### src/rtl/tlc_pkg.sv
// Purpose: shared lamp codes, monitor state encodings and fault cause codes.
// Latency: n/a (constants and one pure helper function).
// Backpressure: n/a.
package tlc_pkg;

    // Lamp codes as driven by the controller onto each road's lamp bus.
    localparam logic [1:0] GREEN    = 2'b00;
    localparam logic [1:0] YELLOW   = 2'b01;
    localparam logic [1:0] RED      = 2'b10;
    localparam logic [1:0] LAMP_BAD = 2'b11;

    // Monitor states, exported unchanged on the debug header.
    typedef enum logic [2:0] {
        M_INIT  = 3'd0,
        M_HWY   = 3'd1,
        M_CLR_F = 3'd2,
        M_FARM  = 3'd3,
        M_CLR_H = 3'd4,
        M_FAULT = 3'd5
    } mon_state_e;

    // Fault causes; lower non-zero value wins when several fire together.
    localparam logic [2:0] F_NONE     = 3'd0;
    localparam logic [2:0] F_ILLEGAL  = 3'd1;
    localparam logic [2:0] F_CONFLICT = 3'd2;
    localparam logic [2:0] F_TRANS    = 3'd3;
    localparam logic [2:0] F_GREEN    = 3'd4;
    localparam logic [2:0] F_YELLOW   = 3'd5;
    localparam logic [2:0] F_ALLRED   = 3'd6;

    // A lamp may only step G->Y->R->G; these three moves skip or reverse it.
    function automatic logic lamp_bad_step(input logic [1:0] from, input logic [1:0] to);
        return ((from == GREEN)  && (to == RED))    ||
               ((from == YELLOW) && (to == GREEN))  ||
               ((from == RED)    && (to == YELLOW));
    endfunction

endpackage

### src/rtl/tlc_dwell_counter.sv
// Purpose: counts how many cycles the sampled lamp pair has been stable.
// Latency: load takes effect on the next edge; saturates at all-ones, never wraps.
// Backpressure: none; free-running.
module tlc_dwell_counter #(
    parameter int unsigned CNT_W = 31
) (
    input  logic             clk_i,
    input  logic             rst_ni,
    input  logic             load_i,
    output logic [CNT_W-1:0] cnt_o
);

    logic [CNT_W-1:0] cnt_q;
    logic [CNT_W-1:0] cnt_d;

    // Restart at 1 on a lamp change, otherwise count up and stick at the top.
    always_comb begin
        cnt_d = cnt_q;
        if (load_i) begin
            cnt_d = CNT_W'(1);
        end else if (!(&cnt_q)) begin
            cnt_d = cnt_q + CNT_W'(1);
        end
    end

    // Counter register.
    always_ff @(posedge clk_i or negedge rst_ni) begin
        if (!rst_ni) begin
            cnt_q <= '0;
        end else begin
            cnt_q <= cnt_d;
        end
    end

    assign cnt_o = cnt_q;

endmodule

### src/rtl/tlc_signal_monitor.sv
// Purpose: watches both lamp buses and latches the first conflict/order/timing fault.
// Latency: Fault/FaultCode/CycleDone appear 2 edges after the lamp change.
// Backpressure: none; observes only. FaultClr is ignored while a level fault persists.
module tlc_signal_monitor
    import tlc_pkg::*;
#(
    parameter int unsigned CNT_W         = 31,
    parameter int unsigned MIN_GREEN_CYC = 150000000,
    parameter int unsigned YELLOW_CYC    = 150000000,
    parameter int unsigned ALLRED_CYC    = 50000000,
    parameter int unsigned TOL_CYC       = 2
) (
    input  logic       Clk,
    input  logic       Rst,
    input  logic [1:0] highwaySignal,
    input  logic [1:0] farmSignal,
    input  logic       FaultClr,
    output logic       Fault,
    output logic [2:0] FaultCode,
    output logic       CycleDone,
    output logic [2:0] MonState
);

    localparam logic [CNT_W-1:0] MIN_GREEN = CNT_W'(MIN_GREEN_CYC);
    localparam logic [CNT_W-1:0] YEL_LO    = CNT_W'(YELLOW_CYC - TOL_CYC);
    localparam logic [CNT_W-1:0] YEL_HI    = CNT_W'(YELLOW_CYC + TOL_CYC);
    localparam logic [CNT_W-1:0] ALLRED_LO = CNT_W'(ALLRED_CYC - TOL_CYC);

    logic [3:0]       samp_q;
    logic [3:0]       prev_q;
    logic [1:0]       hwy_s, farm_s, hwy_p, farm_p;
    logic             change;
    logic [CNT_W-1:0] dwell;

    mon_state_e       state_q;
    logic             fault_q;
    logic [2:0]       code_q;
    logic             cycle_done_q;

    logic             illegal, conflict, hwy_go, farm_go, timed;
    logic             bad_order, to_yellow, to_red;
    logic [2:0]       code_d;

    // Register the lamp pair once and keep the previous sample for edge detection.
    always_ff @(posedge Clk or negedge Rst) begin
        if (!Rst) begin
            samp_q <= {RED, RED};
            prev_q <= {RED, RED};
        end else begin
            samp_q <= {highwaySignal, farmSignal};
            prev_q <= samp_q;
        end
    end

    assign hwy_s  = samp_q[3:2];
    assign farm_s = samp_q[1:0];
    assign hwy_p  = prev_q[3:2];
    assign farm_p = prev_q[1:0];
    assign change = (samp_q != prev_q);

    // At a change event the counter still holds the duration of the old lamp pair.
    tlc_dwell_counter #(
        .CNT_W (CNT_W)
    ) u_dwell (
        .clk_i  (Clk),
        .rst_ni (Rst),
        .load_i (change),
        .cnt_o  (dwell)
    );

    // Evaluate every check on the sampled pair and pick the highest-priority cause.
    always_comb begin
        illegal  = (hwy_s == LAMP_BAD) || (farm_s == LAMP_BAD);
        conflict = (hwy_s != RED) && (farm_s != RED);
        hwy_go   = (hwy_p == RED) && (hwy_s == GREEN);
        farm_go  = (farm_p == RED) && (farm_s == GREEN);
        // Timing is only meaningful once a phase has been locked onto.
        timed    = state_q inside {M_HWY, M_CLR_F, M_FARM, M_CLR_H};

        // A road may go green only out of its own clearance (or as the first green).
        bad_order = lamp_bad_step(hwy_p, hwy_s) || lamp_bad_step(farm_p, farm_s) ||
                    (hwy_go  && !(state_q inside {M_CLR_H, M_INIT})) ||
                    (farm_go && !(state_q inside {M_CLR_F, M_INIT}));
        to_yellow = ((hwy_p == GREEN)  && (hwy_s == YELLOW)) ||
                    ((farm_p == GREEN) && (farm_s == YELLOW));
        to_red    = ((hwy_p == YELLOW)  && (hwy_s == RED)) ||
                    ((farm_p == YELLOW) && (farm_s == RED));

        code_d = F_NONE;
        if (illegal) begin
            code_d = F_ILLEGAL;
        end else if (conflict) begin
            code_d = F_CONFLICT;
        end else if (bad_order) begin
            code_d = F_TRANS;
        end else if (timed && to_yellow && (dwell < MIN_GREEN)) begin
            code_d = F_GREEN;
        end else if (timed && to_red && ((dwell < YEL_LO) || (dwell > YEL_HI))) begin
            code_d = F_YELLOW;
        end else if (timed && (hwy_go || farm_go) && (dwell < ALLRED_LO)) begin
            code_d = F_ALLRED;
        end
    end

    // Phase tracker with sticky fault latch and cycle-complete pulse.
    always_ff @(posedge Clk or negedge Rst) begin
        if (!Rst) begin
            state_q      <= M_INIT;
            fault_q      <= 1'b0;
            code_q       <= F_NONE;
            cycle_done_q <= 1'b0;
        end else begin
            cycle_done_q <= 1'b0;
            if (state_q == M_FAULT) begin
                // Only release once the lamps themselves look sane again.
                if (FaultClr && !illegal && !conflict) begin
                    state_q <= M_INIT;
                    fault_q <= 1'b0;
                    code_q  <= F_NONE;
                end
            end else if (code_d != F_NONE) begin
                state_q <= M_FAULT;
                fault_q <= 1'b1;
                code_q  <= code_d;
            end else begin
                case (state_q)
                    M_INIT: begin
                        if (hwy_s == GREEN) begin
                            state_q <= M_HWY;
                        end else if (farm_s == GREEN) begin
                            state_q <= M_FARM;
                        end
                    end
                    M_HWY: begin
                        if ((hwy_p == YELLOW) && (hwy_s == RED)) begin
                            state_q <= M_CLR_F;
                        end
                    end
                    M_CLR_F: begin
                        if (farm_go) begin
                            state_q <= M_FARM;
                        end
                    end
                    M_FARM: begin
                        if ((farm_p == YELLOW) && (farm_s == RED)) begin
                            state_q <= M_CLR_H;
                        end
                    end
                    M_CLR_H: begin
                        if (hwy_go) begin
                            state_q      <= M_HWY;
                            cycle_done_q <= 1'b1;
                        end
                    end
                    default: begin
                        state_q <= M_INIT;
                    end
                endcase
            end
        end
    end

    assign Fault     = fault_q;
    assign FaultCode = code_q;
    assign CycleDone = cycle_done_q;
    assign MonState  = state_q;

endmodule

### config.mk
export PLATFORM = ihp-sg13g2
export DESIGN_NAME = tlc_signal_monitor
export DESIGN_NICKNAME = d
export VERILOG_FILES = /design/src/rtl/tlc_pkg.sv /design/src/rtl/tlc_dwell_counter.sv /design/src/rtl/tlc_signal_monitor.sv
export SDC_FILE = /design/constraint.sdc
export NUM_CORES = 1
export LEC_CHECK = 0
export ABC_AREA = 1
export BUFFER_PORTS_ARGS = -buffer_cell sg13g2_buf_2
export CORE_AREA = 18 18 160 107
export CTS_CLUSTER_SIZE = 4
export DETAILED_ROUTE_END_ITERATION = 8
export DIE_AREA = 0 0 178 125
export GPL_TIMING_DRIVEN = 1
export HOLD_SLACK_MARGIN = 0.08
export PLACE_DENSITY = 0.65
export SLEW_MARGIN = 20
export SYNTH_ARGS = -nofsm -noshare
export SYNTH_HDL_FRONTEND = slang
export SYNTH_HIERARCHICAL = 1
export SYNTH_SLANG_ARGS = --single-unit
### constraint.sdc
create_clock -name Clk -period 1.99 [get_ports Clk]
set_input_delay 0.2985 -clock Clk [delete_from_list [all_inputs] [get_ports Clk]]
set_output_delay 0.2985 -clock Clk [all_outputs]
set_load 0.03 [all_outputs]
==> results of run 1 <==
## area by class of cell
cell class | count | area [um2]
clock buffer | 9 | 212.3
clock inverter | 1 | 5.443
fill | 750 | 6292
inverter | 66 | 373.8
multi-input combinational | 301 | 2702
sequential | 47 | 2310
timing repair buffer | 48 | 415.5
## power by group through the flow
stage          Combinational, mW  Sequential, mW  Clock, mW
6_report                   0.370            1.40      0.566
5_1_grt                    0.411            1.40      0.617
4_1_cts                    0.370            1.40      0.584
3_5_place_dp               0.371            1.41          0
3_3_place_gp               0.364            1.41          0
2_1_floorplan              0.215            1.44          0
## state kept, by name, summed over array words and instances, names as in the netlist
signal,cells
MonState,3
CycleDone,1
samp_q,4
FaultCode,3
Fault,1
prev_q,4
u_dwell/cnt_o,31
## worst max-delay path, cell delays in order (launching register included)
cell and delay [ns]:
dfrbpq_2 0.20, inv_2 0.04, nor3_2 0.10, nand4_1 0.15, nor3_2 0.11, nand4_1 0.11
buf_2 0.12, nor3_2 0.08, nand4_1 0.15, nor3_2 0.11, nand4_1 0.16, nor3_2 0.11
nand3_1 0.11, buf_4 0.13, buf_4 0.09, nand2_1 0.04
## metrics by stage
step | hold slack, ns | setup TNS [ns] | cell area (um2)
6_report | 0.2183 | 0 | 6018
5_1_grt | 0.2003 | -2.673 | 6018
2_1_floorplan | 0.2233 | -1.930 | 5465
4_1_cts | 0.2059 | 0 | 5919
3_5_place_dp | 0.2456 | 0 | 5692
3_3_place_gp | 0.2518 | 0 | 5692
## logic make-up (layout without fill, tap and decap cells)
family / after synthesis / after routing
and+or+nand+nor: 271 / 271
buffers and inverters: 72 / 124
AOI/OAI and AO/OA: 27 / 27
xor gates and xnor gates: 3 / 3
DFF: 47 / 47
## per-layer routing
metal / up-vias / GRT usage [%] / wire length (um)
Metal3: 39 / 11.53 / 4954
Metal4: 0 / 0 / 167
Metal2: 1182 / 11.40 / 4098
Metal1: 1464 / - / -
Metal5: - / 0 / 0
## Yosys cell counts
library cell,n,share of area [%]
nor2b_1,6,1.0
o21ai_1,6,1.0
a21oi_1,14,2.3
inv_1,60,6.0
nand4_1,6,1.2
nor3_2,8,2.4
a21oi_2,1,0.27
a221oi_1,1,0.27
xnor2_1,2,0.53
and2_1,4,0.66
buf_1,2,0.27
nor2_2,9,1.8
nand2b_1,21,3.5
nand2_1,98,13
a22oi_1,5,0.99
dfrbpq_1,47,42
nor4_1,2,0.40
nand2_2,20,4.0
nand3_1,45,7.5
buf_8,3,1.3
nor2_1,35,4.7
and3_1,2,0.47
nand2b_2,1,0.27
nor3_1,10,1.7
nor4_2,1,0.40
inv_2,6,0.80
nand3b_1,1,0.23
nor2b_2,2,0.47
xor2_1,1,0.27
buf_4,1,0.27
## path summary, 6_finish.rpt
kind / end / slack, ns / cells after the start
worst max-delay path: u_dwell/cnt_o[1] / 0.06 / 15
worst min-delay path: samp_q[2] / 0.22 / 1
worst max register to register: u_dwell/cnt_o[1] / 0.06 / 15
worst min register to register: prev_q[0] / 0.25 / 0
max in group asynchronous: u_dwell/cnt_o[10] / 1.08 / 3
min in group asynchronous: samp_q[3] / 0.36 / 1
## what timing repair did
item,CTS,global route
setup buffers,1,7
pin swaps,0,0
gates resized for setup,0,12
setup endpoints to repair,5,31
hold buffers,0,0
==> results.yml, run 1 <==
run_status:
  status: "finished, final reports clean"
power_and_ir_drop:
  p_seq_share_pct: 59.9
  power_switching_mw: 0.5206
  clockPowerShare_pct: 24.3
  leakagePower_nw: 419.7
  switching_share_pct: 22.32
  powerDensity_nw_per_um2: 387.5
  p_total_mw: 2.332
  p_int_mw: 1.811
  ir_worst_vdd_v: 0.008588
  combPwrFrac_pct: 15.9
setup_path:
  path_max_fanout: 7
  end_kind: "flip-flop"
  cp.required_ns: 2.04
  arrival_ns: 1.98
  worst-setup-path-type: "flip-flop to flip-flop"
  start_kind: "flip-flop"
  r2r_start: "u_dwell/cnt_o[2]"
  cp-startpoint: "u_dwell/cnt_o[2]"
run:
  drv_cap: 0
clock_tree:
  root_buffer: "buf_8"
  htree_levels: 3
  clkTransAtPathRegs_ns: 0.03
  cts.sinks: 47
  cts_tree: "built"
  clk_latency_ns: 0.17
  cts_buffer_depth: 2
  cts_buffers: 9
sta:
  drv_fanout: 0
  finalMaxSlewViolations: 0
  finClkSkew_ns: 0.003184
  slew_headroom_pct: 90.55
  clock.fmax_ghz: 0.5183
  hold_violations: 0
  finalCritPeriodShare_pct: 96.96
  rsz0062_at_grt: "true"
  setup_slack_ns: 0.06058
  setup_viol: 0
  worst_pin_slew_ns: 0.2369
  period_minus_slack_ns: 1.929
global_routing:
  gr-total-overflow: 0
  grt_pass1_wl_um: 15250
  grt_pass1_vias: 2777
  grt_antenna_before_repair: 0
  grt_use_total_pct: 5.759
  grt_max_degree: 9
synthesis:
  synth_fp_nets: 427
  synth_cells: 420
  ys_warn_count: 4
  synth_compound_area_share_pct: 4.849
  syn_area_per_cell_um2: 13.00
  synthMuxAreaShare_pct: 0
  synth_comb_area_leader: "simple AND/OR/NAND/NOR gates"
  synth-seq-cells: 47
  synth_xor_area_share_pct: 0.7976
  synth-seq-area-share_pct: 42.17
  syn_area_um2: 5460
  synth_cell_types: 30
  synth-simple-area-share_pct: 43.57
routing:
  drc: 0
  wl_um: 9220
  vias_per_cell: 5.689
  firstDrtPassIters: 4
  via_count: 2685
  drt_iter0_drc: 117
  ant_nets: 0
  wire_per_inst_um: 19.53
placed_design:
  hpwl_um: 7318
  dp_slack_ns: 0.007427
  place_inst: 454
  numPortBuffers: 14
  place_congestion: 0.4614
layout:
  layout_commonest_cell: "nand2_1"
  drive_gt1_share_pct: 18.43
  instances_no_fill: 472
  layout.nets: 480
  final_cell_mix: "nand2_1, inv_1, nand3_1"
  fin_util_pct: 48.89
  area_delta_synth_final_pct: 10.24
  diodes: 0
floorplanning:
  num_rows: 23
  die_area_um2: 22250
  nWellTaps: 0
  die_x_um: 178
  core_area_um2: 12310
  io_pins: 15
  initial_utilization_pct: 44.35
  die_h_um: 125
hold_path:
  worstHoldStart: "highwaySignal[0]"
  hp-class: "primary input to flip-flop"
No activity file was read; power rests on OpenSTA's default activity.
==> run 2: changes to the inputs <==
--- a/config.mk
+++ b/config.mk
@@ -7,13 +7,13 @@
 export LEC_CHECK = 0
 export ABC_AREA = 1
 export BUFFER_PORTS_ARGS = -buffer_cell sg13g2_buf_2
-export CORE_AREA = 18 18 160 107
+export CORE_AREA = 18 18 97 177
 export CTS_CLUSTER_SIZE = 4
 export DETAILED_ROUTE_END_ITERATION = 8
-export DIE_AREA = 0 0 178 125
+export DIE_AREA = 0 0 115 195
 export GPL_TIMING_DRIVEN = 1
 export HOLD_SLACK_MARGIN = 0.08
-export PLACE_DENSITY = 0.65
+export PLACE_DENSITY_LB_ADDON = 0.3
 export SLEW_MARGIN = 20
 export SYNTH_ARGS = -nofsm -noshare
 export SYNTH_HDL_FRONTEND = slang
==> results.yml, run 2 (same netlist as run 1, synthesis figures left out) <==
run_status:
  status: "finished, final reports clean"
routing:
  ant_nets: 0
  vias_per_cell: 5.913
  wire_per_inst_um: 21.93
  firstDrtPassIters: 4
  drc: 0
  via_count: 2868
  wl_um: 10640
  drt_iter0_drc: 174
sta:
  tns_ns: 0
  drv_fanout: 0
  clock.fmax_ghz: 0.5084
  finalMaxSlewViolations: 0
  hold_violations: 0
  finClkSkew_ns: 0.005508
  hold_ws_ns: 0.2104
  slew_headroom_pct: 88.87
  rsz0062_at_grt: "true"
  worst_pin_slew_ns: 0.2791
  finalCritPeriodShare_pct: 98.85
  period_minus_slack_ns: 1.967
  setup_viol: 0
power_and_ir_drop:
  leakagePower_nw: 401.8
  p_seq_share_pct: 58.4
  powerDensity_nw_per_um2: 384.2
  power_switching_mw: 0.5452
  clockPowerShare_pct: 25.7
  combPwrFrac_pct: 15.9
  p_int_mw: 1.839
  switching_share_pct: 22.86
  ir_worst_vdd_v: 0.002553
placed_design:
  place_congestion: 0.4355
  numPortBuffers: 14
  hpwl_um: 8507
hold_path:
  holdPathStages: 1
  hp-class: "primary input to flip-flop"
  holdPathEnd: "samp_q[2]"
  worstHoldStart: "highwaySignal[0]"
clock_tree:
  clk_latency_ns: 0.18
  htree_levels: 3
  root_buffer: "buf_8"
  cts_tree: "built"
  clkTransAtPathRegs_ns: 0.03
  cts-hold-fix-buffers: 0
  cts.sinks: 47
  cts_buffer_depth: 2
  cts_buffers: 9
floorplanning:
  core_area_um2: 12200
  initial_utilization_pct: 44.75
  die_area_um2: 22430
  io_pins: 15
  die_x_um: 115
  nWellTaps: 0
  num_rows: 41
  die_h_um: 195
layout:
  drive_gt1_share_pct: 20.41
  layout_commonest_cell: "nand2_1"
  largest_register_ff_count: 31
  layout.nets: 488
  final_cell_mix: "nand2_1, inv_1, nand3_1"
  fillers: 743
  area_delta_synth_final_pct: 13.69
  diodes: 0
setup_path:
  cp.required_ns: 2.05
  path_cells: "nand2_2 > nor3_2 > nand4_1 > nor3_2 > nand4_1 > nor3_2 > nand4_1 > nor3_2 > nand4_1 > nor3_2 > nand3_1 > buf_4 > buf_1 > nand2_1"
  worst-setup-path-type: "flip-flop to flip-flop"
  r2r_start: "u_dwell/cnt_o[0]"
  end_kind: "flip-flop"
  cp_slowest_stage_delay_ns: 0.20
  cp_top_family: "simple AND/OR/NAND/NOR gates"
  arrival_ns: 2.02
  crit_path_frequent_cell: "nor3_2"
  crit_slowest_cell: "dfrbpq_2"
  worst-r2r-cell-count: 14
  rr_endpoint: "u_dwell/cnt_o[22]"
  critPathBufInv: 2
  r2r_setup_slack_ns: 0.02
  start_kind: "flip-flop"
  path_max_fanout: 5
run:
  drv_cap: 0
global_routing:
  grt_use_total_pct: 6.802
  grt_antenna_before_repair: 0
  gr-total-overflow: 0
  grt_pass1_wl_um: 16690
  grt_max_degree: 9
  grt_pass1_vias: 2608
==> run 2: metal layers <==
metal / track usage (%) / routed length [um] / vias to the layer above
Metal5: 0 / 0 / -
Metal2: 20.95 / 6716 / 1257
Metal3: 6.814 / 2983 / 118
Metal4: 0.6971 / 937 / 0
Metal1: - / - / 1493
==> run 2: how the worst max path moves through the flow <==
stage                         to             start  cells after the start  slack, ns
2_1_floorplan  u_dwell/cnt_o[26]  u_dwell/cnt_o[1]                     14      -0.09
3_3_place_gp   u_dwell/cnt_o[16]  u_dwell/cnt_o[3]                     14       0.06
3_5_place_dp   u_dwell/cnt_o[18]  u_dwell/cnt_o[3]                     14      -0.01
4_1_cts        u_dwell/cnt_o[18]  u_dwell/cnt_o[1]                     14       0.01
5_1_grt        u_dwell/cnt_o[22]  u_dwell/cnt_o[0]                     14      -0.16
6_report       u_dwell/cnt_o[22]  u_dwell/cnt_o[0]                     14       0.02
==> run 2: layout make-up <==
type / count / area (um2) / share of cell area (%)
multi-input combinational: 301 / 2745 / 44.23
clock buffer: 14 / 248.6 / 4.005
clock inverter: 1 / 5.443 / 0.08769
sequential: 47 / 2308 / 37.18
timing repair buffer: 56 / 526.2 / 8.477
inverter: 66 / 373.8 / 6.022
==> run 2: power groups by stage <==
stage | Clock (mW) | Sequential, mW | Combinational (mW)
floorplan | 0 | 1.44 | 0.215
global placement | 0 | 1.40 | 0.378
detailed placement | 0 | 1.40 | 0.382
CTS | 0.626 | 1.39 | 0.383
global route | 0.659 | 1.40 | 0.429
finish | 0.613 | 1.39 | 0.380
==> run 2: what timing repair did <==
item | in CTS | in global routing
endpoints found under the setup margin | 16 | 30
gates resized for setup | 1 | 21
setup buffers | 5 | 12
==> run 2: stage by stage <==
| step | power, mW | area (um2) | cells | utilization (%) | setup WS [ns] |
|---|---|---|---|---|---|
| after floorplan | 1.657 | 5465 | 420 | - | -0.09364 |
| final | 2.385 | 6207 | 485 | 50.88 | 0.02290 |
| after global placement | 1.781 | 5719 | 455 | 46.88 | 0.05954 |
| after CTS | 2.402 | 6011 | 475 | 49.27 | 0.009518 |
| after global routing | 2.487 | 6207 | 485 | 50.88 | -0.1637 |
| after detailed placement | 1.786 | 5719 | 455 | 46.88 | -0.01287 |
==> run 3: changes to the inputs <==
--- a/config.mk
+++ b/config.mk
@@ -6,11 +6,11 @@
 export NUM_CORES = 1
 export LEC_CHECK = 0
 export ABC_AREA = 1
-export BUFFER_PORTS_ARGS = -buffer_cell sg13g2_buf_2
 export CORE_AREA = 18 18 97 177
 export CTS_CLUSTER_SIZE = 4
 export DETAILED_ROUTE_END_ITERATION = 8
 export DIE_AREA = 0 0 115 195
+export DONT_BUFFER_PORTS = 1
 export GPL_TIMING_DRIVEN = 1
 export HOLD_SLACK_MARGIN = 0.08
 export PLACE_DENSITY_LB_ADDON = 0.3
==> constraint.sdc (replaced) <==
create_clock -name Clk -period 2.25 [get_ports Clk]
set_input_delay 0.3375 -clock Clk [delete_from_list [all_inputs] [get_ports Clk]]
set_output_delay 0.3375 -clock Clk [all_outputs]
set_load 0.03 [all_outputs]
==> results.yml, run 3 (same netlist as run 1, synthesis figures left out) <==
power_and_ir_drop:
  powerDensity_nw_per_um2: 341.8
  p_total_mw: 2.031
  leakagePower_nw: 412.3
  ir_worst_vdd_v: 0.002456
sta:
  worst_pin_slew_ns: 0.2890
  finalCritPeriodShare_pct: 93.72
  rsz0062_at_grt: "true"
  finalMaxSlewViolations: 0
  finClkSkew_ns: 0.002426
  clock.fmax_ghz: 0.4742
  drv_fanout: 0
  slew_headroom_pct: 88.47
  period_minus_slack_ns: 2.109
  tns_ns: 0
  hold_violations: 0
  setup_viol: 0
routing:
  drc: 0
  top_layer: "Metal4"
  ant_nets: 0
  via_count: 2714
  vias_per_cell: 6.018
  wire_per_inst_um: 21.70
  wl_metal2_um: 6198
  metal4_length_um: 647
  wl_um: 9788
  drt_iter0_drc: 193
  metal3WireLength_um: 2942
  firstDrtPassIters: 4
setup_path:
  path_cells: "nand2_2 > nor3_2 > nand4_1 > nor3_2 > nand4_1 > nor3_2 > nand4_1 > nor3_2 > nand4_1 > nor3_2 > nand3_1 > buf_2 > buf_1 > nand2_1"
  critPathBufInv: 2
  cp_slowest_stage_delay_ns: 0.19
  worst-setup-path-type: "flip-flop to flip-flop"
  end_kind: "flip-flop"
  cp.required_ns: 2.31
  arrival_ns: 2.16
  start_kind: "flip-flop"
  crit_path_frequent_cell: "nor3_2"
  crit_slowest_cell: "dfrbpq_2"
  cp_top_family: "simple AND/OR/NAND/NOR gates"
  path_max_fanout: 4
clock_tree:
  clk_latency_ns: 0.18
  clkTransAtPathRegs_ns: 0.03
  cts_buffers: 9
  cts-hold-fix-buffers: 0
  htree_levels: 3
  cts.sinks: 47
  cts_buffer_depth: 2
  root_buffer: "buf_8"
  cts_tree: "built"
placed_design:
  numPortBuffers: 0
  place_congestion: 0.4355
  hpwl_um: 7462
floorplanning:
  die_h_um: 195
  die_area_um2: 22430
  die_x_um: 115
  io_pins: 15
  core_area_um2: 12200
  num_rows: 41
  initial_utilization_pct: 44.75
  nWellTaps: 0
layout:
  largest_register_ff_count: 31
  area_delta_synth_final_pct: 8.840
  fillers: 768
  layout.nets: 459
  fin_util_pct: 48.71
  diodes: 0
  drive_gt1_share_pct: 18.18
  layout_commonest_cell: "nand2_1"
  final_cell_mix: "nand2_1, inv_1, nand3_1"
global_routing:
  gr-total-overflow: 0
  grt_use_total_pct: 6.098
  grt_antenna_before_repair: 0
  grt_pass1_vias: 2361
  grt_pass1_wl_um: 15040
  grt_max_degree: 48
run:
  drv_cap: 0
hold_path:
  hp-class: "primary input to flip-flop"
run_status:
  status: "finished, final reports clean"
-- run 3: per-stage QoR --
stage | std cells | hold slack, ns | area, um2 | worst slack [ns]
3_3_place_gp | 428 | 0.2399 | 5467 | 0.2022
3_5_place_dp | 428 | 0.2455 | 5467 | 0.1148
5_1_grt | 451 | 0.1635 | 5942 | -0.07113
2_1_floorplan | 420 | 0.2233 | 5460 | 0.1438
6_report | 451 | 0.1893 | 5942 | 0.1412
4_1_cts | 438 | 0.1759 | 5685 | 0.09481
-- run 3: power by group --
group / switching [mW] / total (mW) / internal (mW)
registers: 0.0815 / 1.28 / 1.19
logic: 0.167 / 0.254 / 0.0869
clock network: 0.205 / 0.501 / 0.295
total: 0.454 / 2.03 / 1.58
-- run 3: repair_timing --
item / in CTS / in global routing
endpoints found under the hold margin: 0 / 0
gates resized for setup: 0 / 29
setup endpoints to repair: 0 / 29
setup buffers: 0 / 13
-- run 3: cell type report --
cell class                 instances  area (um2)  share of cell area (%)
clock buffer                       9       212.3                   3.573
inverter                          66       372.0                   6.260
sequential                        47        2308                   38.84
multi-input combinational        301        2738                   46.08
timing repair buffer              27       306.6                   5.160
clock inverter                     1       5.443                 0.09160
-- run 3: worst paths after layout --
| path | depth (start not counted) | to | slack (ns) | startpoint |
|---|---|---|---|---|
| worst max-delay path | 14 | u_dwell/cnt_o[25] | 0.14 | u_dwell/cnt_o[0] |
| worst min-delay path | 0 | samp_q[0] | 0.19 | farmSignal[0] |
| max in group asynchronous | 0 | FaultCode[1] | 1.95 | Rst |
| worst max register to register | 14 | u_dwell/cnt_o[25] | 0.14 | u_dwell/cnt_o[0] |
| min in group asynchronous | 0 | u_dwell/cnt_o[3] | 0.26 | Rst |
| worst min register to register | 0 | prev_q[0] | 0.25 | samp_q[0] |
-- run 3: metal layers --
metal / vias up / track usage [%]
Metal5: - / 0
Metal4: 0 / 0
Metal3: 94 / 6.747
Metal2: 1191 / 18.64
Metal1: 1429 / -
-- run 3: worst reg2reg max path, delay by kind of cell, from the launching register on --
family,cells,stage delay [ns]
simple gates,12,1.57
flops,1,0.19
buf+inv,2,0.22
